==> src/rtl/sample_feeder_pkg.sv <==
// rtl/sample_feeder_pkg.sv - shared types and constants for the sample feeder
package sample_feeder_pkg;

    localparam int DEFAULT_WIDTH = 8;
    localparam int DROP_CNT_W    = 8;

    typedef enum logic {
        IDLE,
        GAP
    } state_t;

endpackage

==> src/rtl/sync_fifo.sv <==
// rtl/sync_fifo.sv - single-clock FIFO with head look-ahead and occupancy count
module sync_fifo #(
    parameter int WIDTH = 8,
    parameter int DEPTH = 4
) (
    input  logic                     clk,
    input  logic                     reset,
    input  logic                     push,
    input  logic [WIDTH-1:0]         push_data,
    input  logic                     pop,
    output logic [WIDTH-1:0]         pop_data,
    output logic                     full,
    output logic                     empty,
    output logic [$clog2(DEPTH):0]   level
);

    localparam int AW = $clog2(DEPTH);

    logic [WIDTH-1:0] mem [DEPTH];
    logic [AW-1:0]    wr_ptr;
    logic [AW-1:0]    rd_ptr;
    logic             push_ok;
    logic             pop_ok;

    assign full     = (level == (AW + 1)'(DEPTH));
    assign empty    = (level == '0);
    assign push_ok  = push && !full;
    assign pop_ok   = pop && !empty;
    assign pop_data = mem[rd_ptr];

    // Storage carries no reset; only the pointers and count define validity.
    always_ff @(posedge clk) begin
        if (push_ok && !reset) begin
            mem[wr_ptr] <= push_data;
        end
    end

    always_ff @(posedge clk) begin
        if (reset) begin
            wr_ptr <= '0;
            rd_ptr <= '0;
            level  <= '0;
        end else begin
            if (push_ok) begin
                wr_ptr <= wr_ptr + 1'b1;
            end
            if (pop_ok) begin
                rd_ptr <= rd_ptr + 1'b1;
            end
            if (push_ok && !pop_ok) begin
                level <= level + 1'b1;
            end else if (pop_ok && !push_ok) begin
                level <= level - 1'b1;
            end
        end
    end

endmodule

==> src/rtl/sample_feeder.sv <==
// rtl/sample_feeder.sv - buffers producer samples, drops zeros, emits paced pulses
module sample_feeder
    import sample_feeder_pkg::*;
#(
    parameter int WIDTH     = DEFAULT_WIDTH,
    parameter int DEPTH     = 4,
    parameter int GAP       = 1,
    parameter bit DROP_ZERO = 1'b1
) (
    input  logic                     clk,
    input  logic                     reset,
    input  logic                     in_valid,
    input  logic [WIDTH-1:0]         in_data,
    output logic                     in_ready,
    output logic                     valid_out,
    output logic [WIDTH-1:0]         data_out,
    output logic [DROP_CNT_W-1:0]    drop_cnt,
    output logic [$clog2(DEPTH):0]   level
);

    localparam int GW = ($clog2(GAP + 1) > 0) ? $clog2(GAP + 1) : 1;

    state_t           state;
    logic [GW-1:0]    gap_cnt;
    logic             fifo_full;
    logic             fifo_empty;
    logic [WIDTH-1:0] fifo_head;
    logic             accept;
    logic             is_drop;
    logic             fifo_push;
    logic             fifo_pop;

    assign in_ready  = !fifo_full && !reset;
    assign accept    = in_valid && in_ready;
    assign is_drop   = DROP_ZERO && (in_data == '0);
    assign fifo_push = accept && !is_drop;
    assign fifo_pop  = (state == sample_feeder_pkg::IDLE) && !fifo_empty;

    sync_fifo #(
        .WIDTH (WIDTH),
        .DEPTH (DEPTH)
    ) u_fifo (
        .clk       (clk),
        .reset     (reset),
        .push      (fifo_push),
        .push_data (in_data),
        .pop       (fifo_pop),
        .pop_data  (fifo_head),
        .full      (fifo_full),
        .empty     (fifo_empty),
        .level     (level)
    );

    always_ff @(posedge clk) begin
        if (reset) begin
            drop_cnt <= '0;
        end else if (accept && is_drop && (drop_cnt != '1)) begin
            drop_cnt <= drop_cnt + 1'b1;
        end
    end

    // The GAP parameter shadows the imported state name, hence the scoped literals.
    always_ff @(posedge clk) begin
        if (reset) begin
            state     <= sample_feeder_pkg::IDLE;
            gap_cnt   <= '0;
            valid_out <= 1'b0;
            data_out  <= '0;
        end else begin
            case (state)
                sample_feeder_pkg::IDLE: begin
                    if (!fifo_empty) begin
                        data_out  <= fifo_head;
                        valid_out <= 1'b1;
                        if (GAP > 0) begin
                            state   <= sample_feeder_pkg::GAP;
                            gap_cnt <= GW'(GAP);
                        end
                    end else begin
                        valid_out <= 1'b0;
                    end
                end
                sample_feeder_pkg::GAP: begin
                    valid_out <= 1'b0;
                    gap_cnt   <= gap_cnt - GW'(1);
                    if (gap_cnt == GW'(1)) begin
                        state <= sample_feeder_pkg::IDLE;
                    end
                end
                default: begin
                    state     <= sample_feeder_pkg::IDLE;
                    valid_out <= 1'b0;
                end
            endcase
        end
    end

endmodule

==> config.mk <==
export PLATFORM = ihp-sg13g2
export DESIGN_NAME = sample_feeder
export DESIGN_NICKNAME = d
export VERILOG_FILES = /design/src/rtl/sample_feeder_pkg.sv /design/src/rtl/sync_fifo.sv /design/src/rtl/sample_feeder.sv
export SDC_FILE = /design/constraint.sdc
export NUM_CORES = 1
export LEC_CHECK = 0
export BUFFER_PORTS_ARGS = -buffer_cell sg13g2_buf_2
export CELL_PAD_IN_SITES_DETAIL_PLACEMENT = 1
export CELL_PAD_IN_SITES_GLOBAL_PLACEMENT = 1
export CORE_MARGIN = 17
export CORE_UTILIZATION = 44
export CTS_BUF_LIST = sg13g2_buf_8
export CTS_CLUSTER_SIZE = 6
export DETAILED_ROUTE_END_ITERATION = 8
export GPL_ROUTABILITY_DRIVEN = 0
export PLACE_DENSITY_LB_ADDON = 0.1
export SLEW_MARGIN = 40
export SYNTH_ARGS = -nofsm -noshare
export SYNTH_HDL_FRONTEND = slang
export SYNTH_HIERARCHICAL = 1
export SYNTH_SLANG_ARGS = --single-unit
==> constraint.sdc <==
create_clock -name clk -period 2.4 [get_ports clk]
set_clock_uncertainty 0.1 [all_clocks]
set_input_delay 0.36 -clock clk [delete_from_list [all_inputs] [get_ports clk]]
set_output_delay 0.36 -clock clk [all_outputs]
set_load 0.03 [all_outputs]
### Word level (Yosys, flattened, before mapping)

Memories as Yosys holds them, arrays and structs flattened. A register that Yosys moved wholly into a read port is not among the register bits.
Cells that the tools add are included.

| word-level totals | value |
|---|---|
| register bits | 18 |
| RAM bits | 32 |
| bits of input ports | 11 |
| output and inout bits | 21 |
| word-level logic and storage cells | 50 |
| memories kept | 1 |

Memories:

| memory | words | bits a word | read ports | clocked after memory_dff | wr ports | line | RTL |
|---|---|---|---|---|---|---|---|
| u_fifo.mem | 4 | 8 | 1 | 1 | 1 | sync_fifo.sv:19 | `logic [WIDTH-1:0] mem [DEPTH];` |

| cells by class | value |
|---|---|
| add/sub/neg operators | 6 |
| equal/unequal tests | 3 |
| mux-type cells | 10 |
| bitwise logic cells | 2 |
| reductions and logical operators | 21 |

Operators with widths:

| operator | number |
|---|---|
| $logic_and A1 B1 Y1 | 11 |
| $add A8 B1 Y8 const B | 1 |
| $logic_not A8 Y1 | 1 |
| $ne A8 B8 Y1 const B | 1 |
| $logic_not A1 Y1 | 6 |
| $mux W3 | 2 |
| $pmux W1 S2 | 3 |
| $mux W1 | 5 |
| $add A2 B1 Y2 const B | 2 |
| $add A3 B1 Y3 const B | 1 |
| $eq A3 B3 Y1 const B | 1 |
| $logic_not A3 Y1 | 1 |
| $sub A3 B1 Y3 const B | 1 |
| $ne A2 B2 Y1 const B | 1 |
| $not A1 Y1 | 2 |
| $reduce_and A2 Y1 | 1 |
| $reduce_bool A2 Y1 | 1 |
| $sub A1 B1 Y1 const B | 1 |

### Logic depth before layout (Yosys ltp)

| depth | value |
|---|---|
| word-level depth | 10 |
| depth in mapped cells | 11 |
| gate-level depth less buffers | 9 |

### Modules after synthesis

Netlist, hierarchy kept.

Modules (own cells, without submodules):

| module | instances | cells each | area each (µm²) | seq. area each (µm²) |
|---|---|---|---|---|
| sync_fifo | 1 | 134 | 3518.1 | 2008.5 |
| sample_feeder | 1 | 104 | 1747.3 | 930.8 |

### Worst setup path before layout

OpenSTA, ideal clock, no wires.

| path | value |
|---|---|
| path type | reg2reg |
| start point | reg u_fifo.level[0] |
| end point | mem u_fifo.mem[2][0] |
| library setup time | 0.122 ns |
| arrival | 1.631 ns |
| required time | 2.178 ns |
| path slack | 0.547 ns |
| cell stages (with the launch flop) | 11 |
| buffers on the path | 2 |
| period minus slack after synthesis | 1.853 ns |
| cell sequence | dfrbpq_1 -> buf_8 -> nand2b_1 -> nor2_1 -> nor2_2 -> nand2_1 -> nor2b_1 -> o21ai_1 -> buf_4 -> nor4_2 -> mux2_1 |

| between the ends | value |
|---|---|
| cells in the longest elaborated chain, start to end | 9 |

RTL lines:

| item | line | RTL |
|---|---|---|
| from (decl) | sync_fifo.sv:14 | `output logic [$clog2(DEPTH):0] level` |
| from (signal assigned) | sync_fifo.sv:51 | `level <= level + 1'b1;` |
| from (signal assigned) | sync_fifo.sv:53 | `level <= level - 1'b1;` |
| $eq A3 B3 Y1 | sync_fifo.sv:25 | `assign full = (level == (AW + 1)'(DEPTH));` |
| via fifo_full | sample_feeder.sv:25 | `logic fifo_full;` |
| $logic_not A1 Y1 | sample_feeder.sv:33 | `assign in_ready = !fifo_full && !reset;` |
| $logic_and A1 B1 Y1 | sample_feeder.sv:33 |  |
| via in_ready | sample_feeder.sv:14 | `output logic in_ready,` |
| $logic_and A1 B1 Y1 | sample_feeder.sv:34 | `assign accept = in_valid && in_ready;` |
| $logic_and A1 B1 Y1 | sample_feeder.sv:36 | `assign fifo_push = accept && !is_drop;` |
| via fifo_push | sample_feeder.sv:30 | `logic fifo_push;` |
| $logic_and A1 B1 Y1 | sync_fifo.sv:27 | `assign push_ok = push && !full;` |
| $logic_and A1 B1 Y1 | sync_fifo.sv:33 | `if (push_ok && !reset) begin` |
| $mux W1 | sync_fifo.sv:33 |  |
| $mux W1 (implied by the code) | sync_fifo.sv:34 | `mem[wr_ptr] <= push_data;` |
| to (decl) | sync_fifo.sv:19 |  |

The timed path passes the listed nets, and every way through them passes these cells.

### Worst setup path after layout

| path | value |
|---|---|
| start point | reg u_fifo.level[2] |
| end point | mem u_fifo.mem[1][0] |

| between the ends | value |
|---|---|
| cells in the longest elaborated chain, start to end | 9 |

RTL lines:

| item | line |
|---|---|
| $eq A3 B3 Y1 | sync_fifo.sv:25 |
| via fifo_full | sample_feeder.sv:25 |
| $logic_not A1 Y1 | sample_feeder.sv:33 |
| $logic_and A1 B1 Y1 | sample_feeder.sv:33 |
| $logic_and A1 B1 Y1 | sample_feeder.sv:34 |
| $logic_and A1 B1 Y1 | sample_feeder.sv:36 |
| via fifo_push | sample_feeder.sv:30 |
| $logic_and A1 B1 Y1 | sync_fifo.sv:27 |
| $logic_and A1 B1 Y1 | sync_fifo.sv:33 |
| $mux W1 | sync_fifo.sv:33 |
| $mux W1 (implied by the code) | sync_fifo.sv:34 |

The timed path passes the listed nets, and every way through them passes these cells.

==> impl_metrics.tcl <==
set metrics [dict create \
    core-area_mm2 0.01153 \
    layout_common_cells "dfrbpq_1 (60), tiehi (60), mux2_1 (35)" \
    holdPathStages 2 \
    synth_area_per_cell_um2 22.12 \
    synth_flop_cell "dfrbpq_1" \
    cts-resized-gates 0 \
    hold_path_startpoint "data_out[7]" \
    drt_wl_total_um 8302 \
    grt_pass1_vias 2258 \
    hold-worst-slack_ns 0.1947 \
    crit_buf_inv 1 \
    hold_viol 0 \
    tightest_slew_ns 0.4117 \
    p_leak_nw 332.0 \
    drt-pass1-iter-count 4 \
    slowest_delay_ns 0.27 \
    worstPathRequired_ns 2.40 \
    fp-row-count 28 \
    r2r_end "u_fifo/mem[1][0]" \
    placed_cells 326 \
    initial_utilization_pct 45.66 \
    cts_setup_buffers 0 \
    power.internal_mw 2.117 \
    wl_metal3_um 4113 \
    antenna_found_initial 0 \
    finalCriticalPeriod_ns 1.830 \
    nWellTaps 0 \
    clockPowerShare_pct 31.9 \
    boundaryPins 32 \
    syn2layout_area_growth_pct 18.81 \
    crit_path_start_kind "flip-flop" \
    nNetsFinal 356 \
    rsz0062_at_grt "no" \
    setup_violations 0 \
    seq_area_frac_synth_pct 55.82 \
    detail_route.wl_per_cell_um 23.93 \
    min_to "data_out[7]" \
    overflow 0 \
    die-area_mm2 0.02056 \
    critPathMaxFanout 8 \
    dr_wl_metal4_um 63 \
    layout-drive-gt1-share_pct 16.43 \
    vias_per_cell 5.568 \
    syn-cell-area_mm2 0.005265 \
    ys_ff_latch 60 \
    clk_pin_slew_worst_paths_ns 0.03 \
    cts_tree "built" \
    grt_usage_pct 6.266 \
    critical_path_class "reg -> reg" \
    fp.dieW_um 143.4 \
    insertion_delay_ns 0.22 \
    r2r_cells 9 \
    status "finished with violations" \
    p_seq_share_pct 61.4 \
    critPathSlowestCell "or3_1" \
    yosysTopAreaCell "dfrbpq_1" \
    critPathTopFamily "simple AND/OR/NAND/NOR gates" \
    cp_cell_sequence "nand2b_1, nor2_1, nor2_2, nand2_1, nor2b_1, o21ai_1, or3_1, buf_1, mux2_1" \
    r2r_start "u_fifo/level[2]" \
    max_freq_mhz 546.5 \
    ys_types 35 \
    cts_buffers 17 \
    cp.depth 9 \
    netlist_instances 238 \
    fin_cells 347 \
    cap_violations 0 \
    ys_warn_count 4 \
    drt_iter0_markers 94 \
    wl_metal2_um 4124 \
    drv_fanout 1 \
    netSwitchingFraction_pct 15.61 \
    cp.arrival_ns 1.83 \
    synth.area.top_cells "dfrbpq_1 (56%), mux2_1 (12%), mux4_1 (5.8%)" \
    clock_sinks 60 \
    cts-root-buf "buf_8" \
    end_kind "flip-flop" \
    dp_hpwl_um 6218 \
    violations "fanout limit" \
    port_buffers 31 \
    vdd_drop_max_mv 2.796 \
    finalMaxSlewViolations 0 \
    die_height_um 143.4 \
    yosys.area.top_type_share_pct 55.82 \
    p_per_area_mw_per_mm2 401.0 \
    vias 1932 \
    min-delay-path-class "reg -> reg" \
    grt_pass1_wl_um 13950 \
    cts_buffer_depth 2 \
    rrSetupSlack_ns 0.57 \
    combPwrFrac_pct 6.7 \
    p_sw_uw 391.6 \
    drc 0 \
    max-slew-margin-rel_pct 83.58 \
    holdBufCountCts 0 \
    antenna_cells 0 \
    timing.final.crit_share_pct 76.25 \
    tns_ns 0 \
    htreeDepth 4 \
    grt_max_degree 17 \
    final_antenna_net_count 0 \
]
-- routing by layer --
metal   global-route usage (%)  up-vias  part of all wire, %
Metal1                       -     1053                    -
Metal3                   11.08        8                   50
Metal5                       0        -                    0
Metal2                   14.31      871                   50
Metal4                       0        0                 0.76
-- worst max path at each step --
stage                    startpoint          endpoint
floorplan           u_fifo/level[0]  u_fifo/mem[2][0]
global placement         in_data[6]  u_fifo/mem[1][0]
detailed placement       in_data[6]  u_fifo/mem[1][0]
CTS                 u_fifo/level[2]  u_fifo/mem[1][0]
global route        u_fifo/level[2]  u_fifo/mem[2][0]
finish              u_fifo/level[2]  u_fifo/mem[1][0]
-- area by class of cell --
type	instances	area, um^2
multi-input combinational	152	2030
inverter	11	59.88
clock buffer	17	401.0
clock inverter	4	21.77
timing repair buffer	43	368.3
sequential	60	2939
fill	732	5276
tie	60	435.5
-- power groups by stage --
stage | clock network [mW] | logic [mW] | registers (mW)
3_3_place_gp | 0 | 0.164 | 1.55
5_1_grt | 0.867 | 0.189 | 1.55
4_1_cts | 0.824 | 0.169 | 1.54
3_5_place_dp | 0 | 0.167 | 1.55
2_1_floorplan | 0 | 0.129 | 1.55
6_report | 0.801 | 0.167 | 1.54
-- state kept, by name (all words and copies together), names as in the netlist, named ones only --
register / cells
u_fifo/mem: 32
data_out: 8
drop_cnt: 8
u_fifo/wr_ptr: 2
gap_cnt: 1
valid_out: 1
state: 1
u_fifo/rd_ptr: 2
u_fifo/level: 3
-- worst register-to-register path: cells and delay by family (launching register included) --
family | cells | stage delay, ns
buffers and inverters | 1 | 0.18
multiplexers | 1 | 0.17
AO/OA/AOI/OAI | 1 | 0.24
AND/OR/NAND/NOR | 6 | 0.78
flip-flops | 1 | 0.24
-- metrics by stage --
step	worst slack (ns)	cell area (um^2)	utilization (%)	total power, mW
final	0.5701	6256	54.25	2.509
after global routing	0.3511	6256	54.25	2.605
after CTS	0.5388	6256	54.25	2.536
after detailed placement	0.3881	5833	50.58	1.721
after global placement	0.4247	5833	50.58	1.716
after floorplan	0.5467	5686	-	1.675
-- cell usage after synthesis (all sizes together) (3+ instances only) --
master and instances:
inv 11, dfrbpq 60, nand2b 4, mux2 35
nand2 25, nand4 3, a21oi 14, buf 13
or4 4, nor3 6, mux4 8, nor2b 6
or3 4, nor4 8, nor2 11, o21ai 7
-- cell families (layout without fill, tap and decap cells) --
kind of cell	after synthesis	after routing	synth area share, %
buffers and inverters	24	75	5.341
other	2	60	0.2757
muxes	43	43	17.85
DFF	60	60	55.82
AOI/OAI and AO/OA	24	24	4.411
xor gates and xnor gates	3	3	0.8270
and+or+nand+nor	82	82	15.47
Note: power is estimated with default switching activity, not from simulation.
